<file path="src/rtl/rv32_pkg.sv">
// rv32_pkg
//   Shared types and constants for the rv32i fetch front end.
//   fetch_entry_t : one decode-bound entry {pc, instr, fault}
//   INSTR_BYTES   : PC increment per sequential fetch
//   NOP_INSTR     : addi x0,x0,0, presented with a misaligned-target fault
package rv32_pkg;

    localparam int          INSTR_BYTES = 4;
    localparam logic [31:0] NOP_INSTR   = 32'h0000_0013;

    typedef struct packed {
        logic [31:0] pc;
        logic [31:0] instr;
        logic        fault;
    } fetch_entry_t;

endpackage

</file>
<file path="src/rtl/fetch_skid_buf.sv">
// fetch_skid_buf
//   Two-entry decode buffer: an output register presented to decode plus one
//   skid entry that catches a word arriving while the output is stalled.
//   The fetch issue rule guarantees a free slot for every arriving word, so
//   there is no upstream ready.
// Ports
//   clk, rst_n   clock, async active-low reset
//   flush        drop both entries; a same-cycle in_valid is loaded into out
//   in_valid     entry arriving this cycle
//   in_entry     arriving entry
//   out_ready    decode accepts the output entry this cycle
//   out_valid    output entry present
//   out_entry    output entry (held while out_valid & !out_ready)
//   skid_valid   skid entry occupied (for the fetch occupancy count)
module fetch_skid_buf
    import rv32_pkg::*;
(
    input  logic         clk,
    input  logic         rst_n,
    input  logic         flush,
    input  logic         in_valid,
    input  fetch_entry_t in_entry,
    input  logic         out_ready,
    output logic         out_valid,
    output fetch_entry_t out_entry,
    output logic         skid_valid
);

    fetch_entry_t skid_entry;
    logic         pop;

    assign pop = out_valid & out_ready;

    always_ff @(posedge clk or negedge rst_n) begin
        if (!rst_n) begin
            out_valid  <= 1'b0;
            skid_valid <= 1'b0;
            out_entry  <= '0;
            skid_entry <= '0;
        end else if (flush) begin
            out_valid  <= in_valid;
            skid_valid <= 1'b0;
            if (in_valid) begin
                out_entry <= in_entry;
            end
        end else if (skid_valid) begin
            // Skid is older than any arrival, so it always moves up first.
            if (pop) begin
                out_entry  <= skid_entry;
                skid_valid <= in_valid;
                if (in_valid) begin
                    skid_entry <= in_entry;
                end
            end
        end else if (!out_valid || pop) begin
            out_valid <= in_valid;
            if (in_valid) begin
                out_entry <= in_entry;
            end
        end else if (in_valid) begin
            skid_valid <= 1'b1;
            skid_entry <= in_entry;
        end
    end

endmodule

</file>
<file path="src/rtl/fetch_unit.sv">
// fetch_unit
//   Instruction-fetch front end for the rv32i core. Owns the PC, issues one
//   word address per cycle to instr_mem (1-cycle registered read), and
//   presents {pc, instr} to decode over valid/ready. Redirects from execute
//   flush everything in flight and restart fetch at the target.
// Build option
//   FETCH_MISALIGN_TRAP_EN : a misaligned redirect target produces one fault
//   entry (nop, dec_fault=1) and halts fetch until the next redirect.
//   Undefined: the target's low two bits are cleared and dec_fault stays 0.
// Ports
//   clk, rst_n    clock, async active-low reset
//   imem_addr     byte address to instr_mem (combinational)
//   imem_instr    instr_mem read data, valid the cycle after issue
//   redirect      taken branch/jump strobe from execute
//   redirect_pc   redirect target byte address
//   dec_valid     entry available to decode
//   dec_ready     decode accepts the entry
//   dec_pc        PC of presented entry
//   dec_instr     presented instruction word
//   dec_fault     instruction-address-misaligned marker
module fetch_unit
    import rv32_pkg::*;
#(
    parameter int              XLEN         = 32,
    parameter logic [XLEN-1:0] RESET_VECTOR = '0
) (
    input  logic            clk,
    input  logic            rst_n,
    output logic [XLEN-1:0] imem_addr,
    input  logic [31:0]     imem_instr,
    input  logic            redirect,
    input  logic [XLEN-1:0] redirect_pc,
    output logic            dec_valid,
    input  logic            dec_ready,
    output logic [XLEN-1:0] dec_pc,
    output logic [31:0]     dec_instr,
    output logic            dec_fault
);

    logic [XLEN-1:0] pc_q;
    logic [XLEN-1:0] inflight_pc;
    logic            inflight_q;
    logic [XLEN-1:0] target;
    logic            fault_inj;
    logic            halted;
    logic            fire;
    logic            issue;
    logic [1:0]      occ;
    logic            buf_in_valid;
    logic            out_valid;
    logic            skid_valid;
    fetch_entry_t    buf_in_entry;
    fetch_entry_t    out_entry;

`ifdef FETCH_MISALIGN_TRAP_EN
    logic halted_q;

    assign target    = redirect_pc;
    assign fault_inj = redirect & (redirect_pc[1:0] != 2'b00);
    assign halted    = halted_q;

    // Any redirect clears the halt; a misaligned one re-arms it.
    always_ff @(posedge clk or negedge rst_n) begin
        if (!rst_n) begin
            halted_q <= 1'b0;
        end else if (redirect) begin
            halted_q <= fault_inj;
        end
    end
`else
    assign target    = {redirect_pc[XLEN-1:2], 2'b00};
    assign fault_inj = 1'b0;
    assign halted    = 1'b0;
`endif

    // A redirect overrides decode's ready: the presented entry is squashed.
    assign fire = out_valid & dec_ready & ~redirect;

    // Occupancy after this cycle's fire must leave room for the word issued now.
    assign occ = 2'(out_valid) + 2'(skid_valid) + 2'(inflight_q);

    always_comb begin
        issue = 1'b0;
        if (redirect) begin
            issue = ~fault_inj;
        end else if (!halted) begin
            issue = (occ - 2'(fire)) < 2'd2;
        end
    end

    assign imem_addr = redirect ? target : pc_q;

    always_ff @(posedge clk or negedge rst_n) begin
        if (!rst_n) begin
            pc_q        <= RESET_VECTOR;
            inflight_q  <= 1'b0;
            inflight_pc <= '0;
        end else begin
            inflight_q <= issue;
            if (issue) begin
                pc_q        <= imem_addr + XLEN'(INSTR_BYTES);
                inflight_pc <= imem_addr;
            end
        end
    end

    // On a redirect the arriving word is dropped; only a fault entry may enter.
    always_comb begin
        buf_in_valid       = redirect ? fault_inj : inflight_q;
        buf_in_entry.pc    = inflight_pc;
        buf_in_entry.instr = imem_instr;
        buf_in_entry.fault = 1'b0;
        if (fault_inj) begin
            buf_in_entry.pc    = redirect_pc;
            buf_in_entry.instr = NOP_INSTR;
            buf_in_entry.fault = 1'b1;
        end
    end

    fetch_skid_buf u_skid (
        .clk        (clk),
        .rst_n      (rst_n),
        .flush      (redirect),
        .in_valid   (buf_in_valid),
        .in_entry   (buf_in_entry),
        .out_ready  (dec_ready),
        .out_valid  (out_valid),
        .out_entry  (out_entry),
        .skid_valid (skid_valid)
    );

    assign dec_valid = out_valid;
    assign dec_pc    = out_entry.pc;
    assign dec_instr = out_entry.instr;
    assign dec_fault = out_entry.fault;

endmodule

</file>
<file path="config.mk">
export PLATFORM = ihp-sg13g2
export DESIGN_NAME = fetch_unit
export DESIGN_NICKNAME = d
export VERILOG_FILES = /design/src/rtl/rv32_pkg.sv /design/src/rtl/fetch_skid_buf.sv /design/src/rtl/fetch_unit.sv
export SDC_FILE = /design/constraint.sdc
export NUM_CORES = 1
export LEC_CHECK = 0
export BUFFER_PORTS_ARGS = -buffer_cell sg13g2_buf_2
export CAP_MARGIN = 20
export CORE_ASPECT_RATIO = 1.1
export CORE_MARGIN = 24
export CORE_UTILIZATION = 57
export CTS_CLUSTER_SIZE = 5
export DETAILED_ROUTE_END_ITERATION = 7
export PLACE_DENSITY_LB_ADDON = 0.3
export SYNTH_ARGS = -nofsm -noshare
export SYNTH_HDL_FRONTEND = slang
export SYNTH_SLANG_ARGS = --single-unit
</file>
<file path="constraint.sdc">
create_clock -name clk -period 1.7 [get_ports clk]
set_input_delay 0.085 -clock clk [delete_from_list [all_inputs] [get_ports clk]]
set_output_delay 0.085 -clock clk [all_outputs]
set_load 0.01 [all_outputs]
</file>
==> results of run 1 <==
-- routing by layer --
metal	track usage, %	vias up	part of all wire, %
Metal1	-	3895	-
Metal5	0	-	0.070
Metal2	22.9	3424	51
Metal3	15.9	150	47
Metal4	0.101	2	2.1
-- how the worst max path moves through the flow --
stage / startpoint / endpoint / slack, ps
after floorplan: redirect / pc_q[31]$_DFFE_PN0P_ / 430
after global placement: redirect / pc_q[31]$_DFFE_PN0P_ / 190
after detailed placement: redirect / pc_q[19]$_DFFE_PN0P_ / 130
after CTS: redirect / pc_q[19]$_DFFE_PN0P_ / 140
after global routing: u_skid.out_valid$_DFFE_PN0P_ / pc_q[19]$_DFFE_PN0P_ / 6
final: redirect / pc_q[19]$_DFFE_PN0P_ / 110
-- power groups by stage --
stage / combinational, mW / clock (mW) / sequential, mW
2_1_floorplan: 1.93 / 0 / 9.39
3_3_place_gp: 3.30 / 0 / 9.37
3_5_place_dp: 3.36 / 0 / 9.43
4_1_cts: 3.46 / 4.20 / 9.40
5_1_grt: 3.84 / 4.40 / 9.55
6_report: 3.46 / 4.16 / 9.40
-- registers in the layout, summed over array words and instances, names as in the netlist --
name and cells:
inflight_pc 30, pc_q 32, u_skid.out_entry 65, u_skid.out_valid 1
u_skid.skid_entry 64, inflight_q 1, u_skid.skid_valid 1
-- synth_stat cells (2+ instances only) --
| cell | number |
|---|---|
| a21o_1 | 7 |
| a21oi_1 | 102 |
| a221oi_1 | 22 |
| a22oi_1 | 66 |
| and2_1 | 13 |
| and3_1 | 8 |
| and4_1 | 13 |
| buf_1 | 43 |
| buf_16 | 2 |
| buf_2 | 16 |
| buf_4 | 8 |
| buf_8 | 17 |
| dfrbpq_1 | 194 |
| inv_1 | 23 |
| mux2_1 | 86 |
| mux2_2 | 10 |
| nand2_1 | 31 |
| nand2b_1 | 4 |
| nand3_1 | 6 |
| nand4_1 | 9 |
| nor2_1 | 92 |
| nor2b_1 | 8 |
| nor3_1 | 14 |
| nor4_1 | 11 |
| o21ai_1 | 39 |
| or2_1 | 3 |
| xnor2_1 | 5 |
| xor2_1 | 3 |
-- cells in the final DEF, fill, tap and decap left out, types with 25 or more instances in the layout --
master         netlist  final
buf_2               16    174
buf_8               17     37
buf_1               43    139
a21oi_1            102    102
dlygate4sd3_1        0     36
mux2_1              86     86
dfrbpq_1           194    194
a22oi_1             66     66
nor2_1              92     92
nand2_1             31     31
o21ai_1             39     39
inv_1               23     25
-- through the flow --
| stage | hold WS [ps] | utilization [%] | instances |
|---|---|---|---|
| finish | 33.9 | 70.9 | 1179 |
| global route | 16.2 | 70.9 | 1179 |
| CTS | 8.33 | 70.9 | 1179 |
| detailed placement | 272 | 63.6 | 1092 |
| global placement | 266 | 63.6 | 1092 |
| floorplan | 182 | - | 859 |
-- worst max-delay path: cells and delay by family --
family,cells,cell delay (ps)
buf+inv,7,1370
simple gates,2,210
compound gates,1,140
-- cells by family (layout without fill, tap and decap cells) --
group / after synthesis / in the layout / share of synthesized area (%)
DFF: 194 / 194 / 56.4
xor gates and xnor gates: 8 / 8 / 0.689
AOI/OAI and AO/OA: 236 / 236 / 14.3
and+or+nand+nor: 215 / 215 / 11.1
buffers and inverters: 110 / 430 / 7.10
muxes: 96 / 96 / 10.4
-- final cells by class --
class / instances / area (um^2) / area share, %
clock buffer: 49 / 1500 / 7.30
clock inverter: 2 / 10.9 / 0.0528
inverter: 24 / 132 / 0.643
multi-input combinational: 555 / 6160 / 29.9
sequential: 194 / 9500 / 46.1
timing repair buffer: 355 / 3300 / 16.0
-- what timing repair did --
action | CTS | global route
endpoints found under the hold margin | 68 | 0
setup buffers | 0 | 0
hold buffers | 36 | 0
==> flow_summary_export.csv, run 1 <==
group,metric,value,unit
sta,timing.final.ws_setup,112,ps
finish,drive_above_1_share,20.4,%
drt,ant_nets,0,
sta,max_freq,630,MHz
power,swShare,22.7,%
finish,fin_area,0.0206,mm^2
synth,yosysWarnings,1,
die,ios,166,
finish,antennaDiodeCount,0,
drt,drc,0,
synth,syn_nets,927,
power,ir_worst_vdd,0.0147,V
min_path,holdPathStages,3,
drt,finalWirelength,34300,um
critical_path,worstPathArrival,1820,ps
synth,synth_seq_cells,194,
finish,synthToLayoutAreaGrowth,22.2,%
drt,drt-pass1-iter-count,5,
synth,syn-mean-instance-area,19.6,um^2
critical_path,worstPathRequired,1930,ps
synth,ys.flop_type,"dfrbpq_1",
clock_network,cts_tree,"done",
power,internal_power,13.1,mW
placed_design,hpwl,25600,um
placed_design,gp_congestion,0.569,
grt,grt_max_degree,17,
min_path,holdPathEnd,"inflight_pc[6]$_DFFE_PN0P_",
outcome,violations,"max-fanout violations",
die,tap_cells,0,
die,start_util,58.0,%
power,pwr-share-comb,20.3,%
power,power.density,825,mW/mm^2
outcome,outcome,"finished with violations",
synth,syn_area,0.0169,mm^2
sta,relSlewSlack,88.0,%
finish,fillCellCount,1233,
clock_network,clockBufferDepth,3,
clock_network,cts_resized,0,
critical_path,cp-start-kind,"input port",
min_path,hold_start,"redirect_pc[6]",
grt,track_usage,9.52,%
sta,rsz0062_at_grt,"false",
critical_path,path_common_cell,"buf_1",
sta,layout_worst_path_cycle_share,93.4,%
critical_path,crit_path_end_kind,"flop",
die,fp.dieW,212,um
sta,setup-tns-final,0,ps
grt,overflow,0,
synth,synth_top_cell_by_area,"dfrbpq_1",
clock_network,numCtsBuffers,49,
synth,synth_top_area_share,56.4,%
die,core_area,0.0291,mm^2
die,row_count,47,
placed_design,placed_area,0.0185,mm^2
critical_path,critical-path-max-stage-delay,360,ps
sta,drv_fanout,1,
drt,dr_wl_metal3,16100,um
grt,grt_pass1_wl,53800,um
drt,vias,7471,
grt,grt_pass1_vias,8008,
die,die_area,0.0484,mm^2
sta,fin_skew,6.64,ps
critical_path,timing.rr.start,"u_skid.out_valid$_DFFE_PN0P_",
drt,drt-initial-drc-count,368,
sta,worst-slew-pin-transition,302,ps
power,p_clk_share,24.5,%
critical_path,path_class,"in -> reg",
job,drv_cap,0,
drt,metal2_length,17500,um
grt,grt_antenna_before_repair,0,
clock_network,cts.sinks,194,
synth,ys_types,32,
min_path,hold_class,"in -> reg",
clock_network,htree_levels,5,
drt,routed_via_density,6.34,
drt,metal4_wirelength,734,um
placed_design,port_buffers,163,
drt,routedWlPerCell,29.1,um
sta,final_hold_viol_count,0,
power,power.total,17.0,mW
synth,synth_area_leaders,"dfrbpq_1, mux2_1, a21oi_1",
synth,yosysSeqAreaShare,56.4,%
critical_path,reg2reg_to,"pc_q[19]$_DFFE_PN0P_",
clock_network,cts_root_buffer,"buf_8",
synth,netlist_instances,859,
clock_network,clock_latency,380,ps
sta,drv_slew,0,
power,pwr-share-seq,55.2,%
sta,setup_viol,0,
critical_path,rr_worst_depth,8,
placed_design,place_ws,130,ps
power,p_leak,702,nW
clock_network,path_clk_slew,30,ps
critical_path,path_cells,"dlygate4sd3_1 -> buf_2 -> buf_1 -> buf_1 -> nor2_1 -> buf_1 -> buf_1 -> buf_1 -> nor2_1 -> a221oi_1",
power,switching_power,3.87,mW
sta,min_period,1590,ps
critical_path,r2r_slack,130,ps
critical_path,crit_slowest_cell,"dlygate4sd3_1",
die,die_h,228,um
finish,final_nets,1247,
critical_path,critPathMaxFanout,8,
(Power assumes the default switching activity.)
==> inputs of run 2 (changes only) <==
--- a/config.mk
+++ b/config.mk
@@ -15,4 +15,5 @@
 export PLACE_DENSITY_LB_ADDON = 0.3
 export SYNTH_ARGS = -nofsm -noshare
 export SYNTH_HDL_FRONTEND = slang
+export SYNTH_HIERARCHICAL = 1
 export SYNTH_SLANG_ARGS = --single-unit
==> flow_summary_export.csv, run 2 <==
group,metric,value,unit
synth,synth_seq_cells,195,
power,p_leak,739,nW
synth,ys.flop_type,"dfrbpq_1",
outcome,violations,"max-fanout violations",
critical_path,path_buf_inv,3,
clock_network,htree_levels,5,
grt,grt_pass1_vias,7877,
critical_path,cp-start-kind,"flop",
synth,synth_common_cells,"dfrbpq_1, o21ai_1, mux2_1, nand3_1, inv_1",
drt,ant_nets,0,
clock_network,cts_resized,0,
synth,ys_types,31,
critical_path,timing.rr.start,"u_skid/out_valid$_DFFE_PN0P_",
finish,final_nets,1326,
drt,dr_wl_metal3,15300,um
clock_network,clockBufferDepth,3,
synth,syn-mean-instance-area,19.1,um^2
synth,netlist_instances,922,
sta,layout_worst_path_cycle_share,84.5,%
min_path,hold_class,"in -> reg",
drt,vias,7460,
finish,drive_above_1_share,22.9,%
die,die_h,232,um
die,tap_cells,0,
drt,finalWirelength,33600,um
finish,fillCellCount,1356,
drt,metal4_wirelength,674,um
finish,fin_area,0.0213,mm^2
critical_path,path_cells,"nor2b_1 -> a21oi_1 -> nor3_1 -> buf_2 -> buf_1 -> buf_1 -> nor3_1 -> a21o_1",
synth,synth_top_cell_by_area,"dfrbpq_1",
sta,drv_slew,0,
finish,largest_registers,"u_skid/out_entry x65, u_skid/skid_entry x65, pc_q x32",
die,core_area,0.0304,mm^2
critical_path,crit_start,"u_skid/out_valid$_DFFE_PN0P_",
finish,antennaDiodeCount,0,
sta,worst-slew-pin-transition,286,ps
grt,track_usage,8.93,%
synth,synth_area_leaders,"dfrbpq_1, mux2_1, o21ai_1",
clock_network,holdBufCountCts,35,
synth,yosysWarnings,4,
die,ios,166,
sta,setup_viol,0,
clock_network,postCtsSetupBuffers,0,
sta,min_period,1440,ps
critical_path,crit_path_end_kind,"flop",
sta,setup-tns-final,0,ps
sta,final_hold_viol_count,0,
critical_path,critical-path-max-stage-delay,230,ps
synth,synth_compound_area_share,10.1,%
critical_path,worstPathRequired,1960,ps
power,power.density,686,mW/mm^2
finish,final_cell_mix,"dfrbpq_1, buf_2, o21ai_1",
power,switching_power,2.89,mW
clock_network,cts_tree,"done",
synth,synth_comb_area_leader,"simple AND/OR/NAND/NOR gates",
grt,grt_max_degree,17,
power,swShare,19.8,%
synth,syn_area,0.0176,mm^2
sta,rsz0062_at_grt,"false",
clock_network,cts_root_buffer,"buf_8",
sta,fin_skew,5.14,ps
die,row_count,48,
synth,synth_top_area_share,54.2,%
job,drv_cap,0,
critical_path,critPathMaxFanout,8,
critical_path,crit_slowest_cell,"dfrbpq_1",
finish,synthToLayoutAreaGrowth,20.8,%
drt,drt-pass1-iter-count,4,
placed_design,port_buffers,163,
drt,drt-initial-drc-count,355,
placed_design,gp_congestion,0.534,
clock_network,cts.sinks,195,
sta,drv_fanout,1,
power,pwr-share-comb,15.2,%
sta,max_freq,696,MHz
critical_path,path_class,"reg -> reg",
grt,grt_antenna_before_repair,0,
synth,yosys.area_share.simple,13.1,%
drt,routed_via_density,5.93,
power,pwr-share-seq,56.2,%
critical_path,cp_top_family,"buffers and inverters",
sta,relSlewSlack,88.6,%
placed_design,placed_area,0.0192,mm^2
outcome,outcome,"finished with violations",
die,fp.dieW,216,um
clock_network,clock_latency,370,ps
min_path,hold_start,"redirect_pc[19]",
clock_network,path_clk_slew,30,ps
drt,metal2_length,17600,um
power,p_clk_share,28.5,%
synth,synthMuxAreaShare,11.6,%
power,internal_power,11.7,mW
die,start_util,58.0,%
die,die_area,0.0501,mm^2
synth,yosysSeqAreaShare,54.2,%
synth,synthMostInstantiatedCell,"dfrbpq_1",
placed_design,hpwl,25400,um
drt,routedWlPerCell,26.7,um
grt,overflow,0,
power,ir_worst_vdd,0.0121,V
grt,grt_pass1_wl,52400,um
finish,final_common_cell,"dfrbpq_1",
critical_path,worstPathArrival,1690,ps
drt,drc,0,
clock_network,numCtsBuffers,49,
synth,synth_xor_area_share,1.98,%
[run 2: power groups by stage]
stage	sequential (mW)	clock (mW)	combinational (mW)
2_1_floorplan	8.21	0	1.36
3_3_place_gp	8.22	0	2.10
3_5_place_dp	8.25	0	2.17
4_1_cts	8.21	4.20	2.24
5_1_grt	8.30	4.39	2.46
6_report	8.21	4.17	2.22
[run 2: worst paths after layout]
check                                                          to  slack, ps  cells past startpoint
worst max-delay path                          pc_q[6]$_DFFE_PN0P_        260                      8
worst min-delay path                  inflight_pc[19]$_DFFE_PN0P_         40                      4
worst max register to register                pc_q[6]$_DFFE_PN0P_        260                      8
worst min register to register  u_skid/skid_entry[58]$_DFFE_PN0P_        300                      2
max in group asynchronous       u_skid/skid_entry[64]$_DFFE_PN0P_        750                      5
min in group asynchronous        u_skid/skid_entry[6]$_DFFE_PN0P_        350                      2
[run 2: per-stage QoR]
| stage | power, mW | utilization [%] | instances | setup slack, ps | hold WS, ps |
|---|---|---|---|---|---|
| 6_report | 14.6 | 70.0 | 1259 | 264 | 44.3 |
| 5_1_grt | 15.2 | 70.0 | 1259 | 127 | 15.1 |
| 4_1_cts | 14.6 | 70.0 | 1259 | 228 | 17.5 |
| 3_5_place_dp | 10.4 | 63.1 | 1172 | 105 | 253 |
| 3_3_place_gp | 10.3 | 63.1 | 1172 | 137 | 250 |
| 2_1_floorplan | 9.57 | - | 923 | 288 | 141 |
[run 2: kinds of logic (layout without fill, tap and decap cells)]
family                    count (synthesis)  count (layout)
AOI/OAI and AO/OA                       193             193
xor gates and xnor gates                 24              24
buffers and inverters                   141             477
DFF                                     195             195
muxes                                   113             113
other                                     1               2
and+or+nand+nor                         255             255
[run 2: worst register-to-register path, stage by stage (launching register included)]
cell	delay [ps]
dfrbpq_1	230
nor2b_1	160
a21oi_1	110
nor3_1	150
buf_2	170
buf_1	140
buf_1	180
nor3_1	80
a21o_1	110
[run 2: layout make-up]
class | instances | area, um^2 | area share [%]
multi-input combinational | 585 | 6500 | 30.5
inverter | 76 | 415 | 1.95
clock inverter | 3 | 16.3 | 0.0767
timing repair buffer | 349 | 3280 | 15.4
clock buffer | 49 | 1500 | 7.07
tie | 2 | 14.5 | 0.0682
sequential | 195 | 9550 | 44.9
[run 2: metal layers]
metal	share of wire, %	global-route usage (%)	up-vias
Metal5	0.0089	0	-
Metal3	46	14.7	101
Metal1	-	-	3955
Metal2	52	21.5	3402
Metal4	2.0	0.226	2
==> inputs of run 3 (changes only) <==
--- a/config.mk
+++ b/config.mk
@@ -5,11 +5,12 @@
 export SDC_FILE = /design/constraint.sdc
 export NUM_CORES = 1
 export LEC_CHECK = 0
+export ABC_AREA = 1
 export BUFFER_PORTS_ARGS = -buffer_cell sg13g2_buf_2
 export CAP_MARGIN = 20
 export CORE_ASPECT_RATIO = 1.1
 export CORE_MARGIN = 24
-export CORE_UTILIZATION = 57
+export CORE_UTILIZATION = 52
 export CTS_CLUSTER_SIZE = 5
 export DETAILED_ROUTE_END_ITERATION = 7
 export PLACE_DENSITY_LB_ADDON = 0.3
==> constraint.sdc (replaced) <==
create_clock -name clk -period 1.21 [get_ports clk]
set_input_delay 0.0605 -clock clk [delete_from_list [all_inputs] [get_ports clk]]
set_output_delay 0.0605 -clock clk [all_outputs]
set_load 0.01 [all_outputs]
==> flow_summary_export.csv, run 3 <==
group,metric,value,unit
outcome,outcome,"finished with violations",
outcome,violations,"max-fanout violations, negative setup slack",
grt,globalRoutemetal2Util,22.6,%
drt,routedWlPerCell,22.7,um
finish,drive_above_1_share,25.3,%
grt,track_usage,9.00,%
grt,grt_pass1_vias,9433,
critical_path,path_class,"reg -> reg",
drt,drt-pass1-iter-count,5,
critical_path,worstPathRequired,1460,ps
critical_path,rr_worst_depth,17,
synth,netlist_instances,1200,
synth,syn-mean-instance-area,15.4,um^2
finish,final_cell_mix,"nand2_1, buf_2, buf_1",
min_path,hold_class,"in -> reg",
power,ir_worst_vdd,0.0193,V
synth,yosysSeqAreaShare,51.7,%
synth,ys_types,28,
synth,synth_top_area_share,51.7,%
power,p_leak,828,nW
sta,layout_worst_path_cycle_share,184,%
sta,drv_slew,0,
critical_path,timing.rr.start,"pc_q[2]$_DFFE_PN0P_",
synth,yosysWarnings,4,
sta,relSlewSlack,90.2,%
critical_path,reg2reg_to,"pc_q[27]$_DFFE_PN0P_",
sta,setup_viol,21,
synth,synth_comb_area_leader,"simple AND/OR/NAND/NOR gates",
finish,finalNonFillerCells,1683,
finish,final_common_cell,"nand2_1",
finish,largest_registers,"u_skid/out_entry x65, u_skid/skid_entry x65, pc_q x32",
synth,synthMostInstantiatedCell,"nand2_1",
finish,antennaDiodeCount,0,
drt,vias,9302,
die,fp.dieW,228,um
min_path,holdPathEnd,"inflight_pc[19]$_DFFE_PN0P_",
synth,synth_top_cell_by_area,"dfrbpq_1",
die,core_area,0.0346,mm^2
power,power.density,891,mW/mm^2
clock_network,clockBufferDepth,3,
critical_path,crit_path_end_kind,"flop",
critical_path,cp-start-kind,"flop",
sta,max_freq,449,MHz
sta,rsz0062_at_grt,"true",
synth,synth_common_cells,"nand2_1, dfrbpq_1, a21oi_1, nor2_1, nand3_1",
sta,worst-slew-pin-transition,246,ps
sta,min_period,2230,ps
clock_network,clock_latency,370,ps
drt,ant_nets,0,
die,die_h,246,um
synth,synth_area_leaders,"dfrbpq_1, nand2_1, a21oi_1",
synth,yosys.area_share.simple,30.9,%
grt,use_metal4,0.0231,%
drt,drc,0,
grt,grt_pass1_wl,59900,um
sta,hold_ws,43.0,ps
grt,overflow,0,
sta,fin_skew,4.18,ps
placed_design,placed_cells,1584,
clock_network,path_clk_slew,30,ps
clock_network,cts_tree,"done",
placed_design,hpwl,29800,um
clock_network,htree_levels,5,
clock_network,numCtsBuffers,49,
critical_path,worstPathArrival,2480,ps
die,start_util,53.4,%
synth,synth_seq_cells,195,
grt,grt_antenna_before_repair,0,
critical_path,r2r_slack,-1020,ps
grt,grt.busiest_layer,"Metal2",
synth,ys.flop_type,"dfrbpq_1",
sta,drv_fanout,1,
clock_network,cts.sinks,195,
sta,final_hold_viol_count,0,
die,row_count,51,
die,tap_cells,0,
power,power.total,21.6,mW
clock_network,cts_root_buffer,"buf_8",
grt,grt_util_metal3,14.2,%
placed_design,place_ws,-1100,ps
min_path,holdPathStages,6,
drt,routed_via_density,5.53,
sta,timing.final.ws_setup,-1020,ps
synth,synth_xor_area_share,0.786,%
grt,grt_max_degree,17,
finish,final_nets,1750,
synth,synthMuxAreaShare,0.590,%
drt,finalWirelength,38200,um
critical_path,critPathMaxFanout,5,
min_path,hold_start,"redirect_pc[19]",
synth,synth_compound_area_share,7.50,%
job,drv_cap,0,
die,die_area,0.0559,mm^2
drt,drt-initial-drc-count,513,
die,ios,166,
placed_design,gp_congestion,0.544,
placed_design,port_buffers,163,
finish,synthToLayoutAreaGrowth,31.3,%
synth,syn_area,0.0185,mm^2
run 3: worst max-delay path by stage:
stage / start / endpoint / slack [ps] / cells past startpoint
after detailed placement: redirect / pc_q[31]$_DFFE_PN0P_ / -1100 / 17
after CTS: pc_q[2]$_DFFE_PN0P_ / pc_q[30]$_DFFE_PN0P_ / -1000 / 18
after floorplan: pc_q[2]$_DFFE_PN0P_ / pc_q[29]$_DFFE_PN0P_ / -1340 / 16
final: pc_q[2]$_DFFE_PN0P_ / pc_q[27]$_DFFE_PN0P_ / -1020 / 17
after global routing: pc_q[2]$_DFFE_PN0P_ / pc_q[31]$_DFFE_PN0P_ / -1240 / 16
after global placement: redirect / pc_q[30]$_DFFE_PN0P_ / -980 / 19
run 3: repair_timing:
item,4_1_cts,5_1_grt
resized for setup,14,19
endpoints found under the hold margin,67,0
endpoints found under the setup margin,28,48
pin swaps,5,7
hold buffers,34,0
setup buffers,14,8
run 3: final cells by class:
cell class | count | area, um^2
multi-input combinational | 851 | 7410
inverter | 60 | 337
sequential | 195 | 9550
clock inverter | 3 | 16.3
timing repair buffer | 523 | 5410
fill | 1670 | 10400
clock buffer | 49 | 1500
tie | 2 | 14.5
run 3: critical path, stage by stage (launching register included):
cell      delay (ps)
dfrbpq_2         200
nand2_2           70
nand2_2           40
nand3_1          150
nor3_2           110
nand4_1          180
nor3_2           120
nand4_1          160
nor3_2           120
nand4_1          100
buf_2            110
nor3_2            80
nand4_1          150
nor3_2           180
buf_1            130
nand2b_1          80
nand3_1           70
o21ai_1           50
run 3: cell families (layout without fill, tap and decap cells):
family | Yosys count | after routing
xor gates and xnor gates | 10 | 10
and+or+nand+nor | 685 | 685
buffers and inverters | 153 | 635
DFF | 195 | 195
muxes | 6 | 6
AOI/OAI and AO/OA | 150 | 150
other | 1 | 2
run 3: report_power, final:
| group | switching, mW | internal, mW |
|---|---|---|
| Clock | 1.92 | 3.93 |
| Sequential | 0.727 | 11.3 |
| Combinational | 1.93 | 1.83 |
| Total | 4.58 | 17.0 |
run 3: layer usage:
| layer | wire (um) | vias up |
|---|---|---|
| Metal1 | - | 5049 |
| Metal2 | 20600 | 4087 |
| Metal3 | 16700 | 166 |
| Metal4 | 877 | 0 |
| Metal5 | 0 | - |
run 3: through the flow:
stage	setup TNS [ps]	cell area [um^2]	util, %
final	-13290	24200	70.0
after global routing	-16810	24200	70.0
after CTS	-12650	24100	69.7
after detailed placement	-47320	21900	63.3
after global placement	-40050	21900	63.3
after floorplan	-16010	18600	-
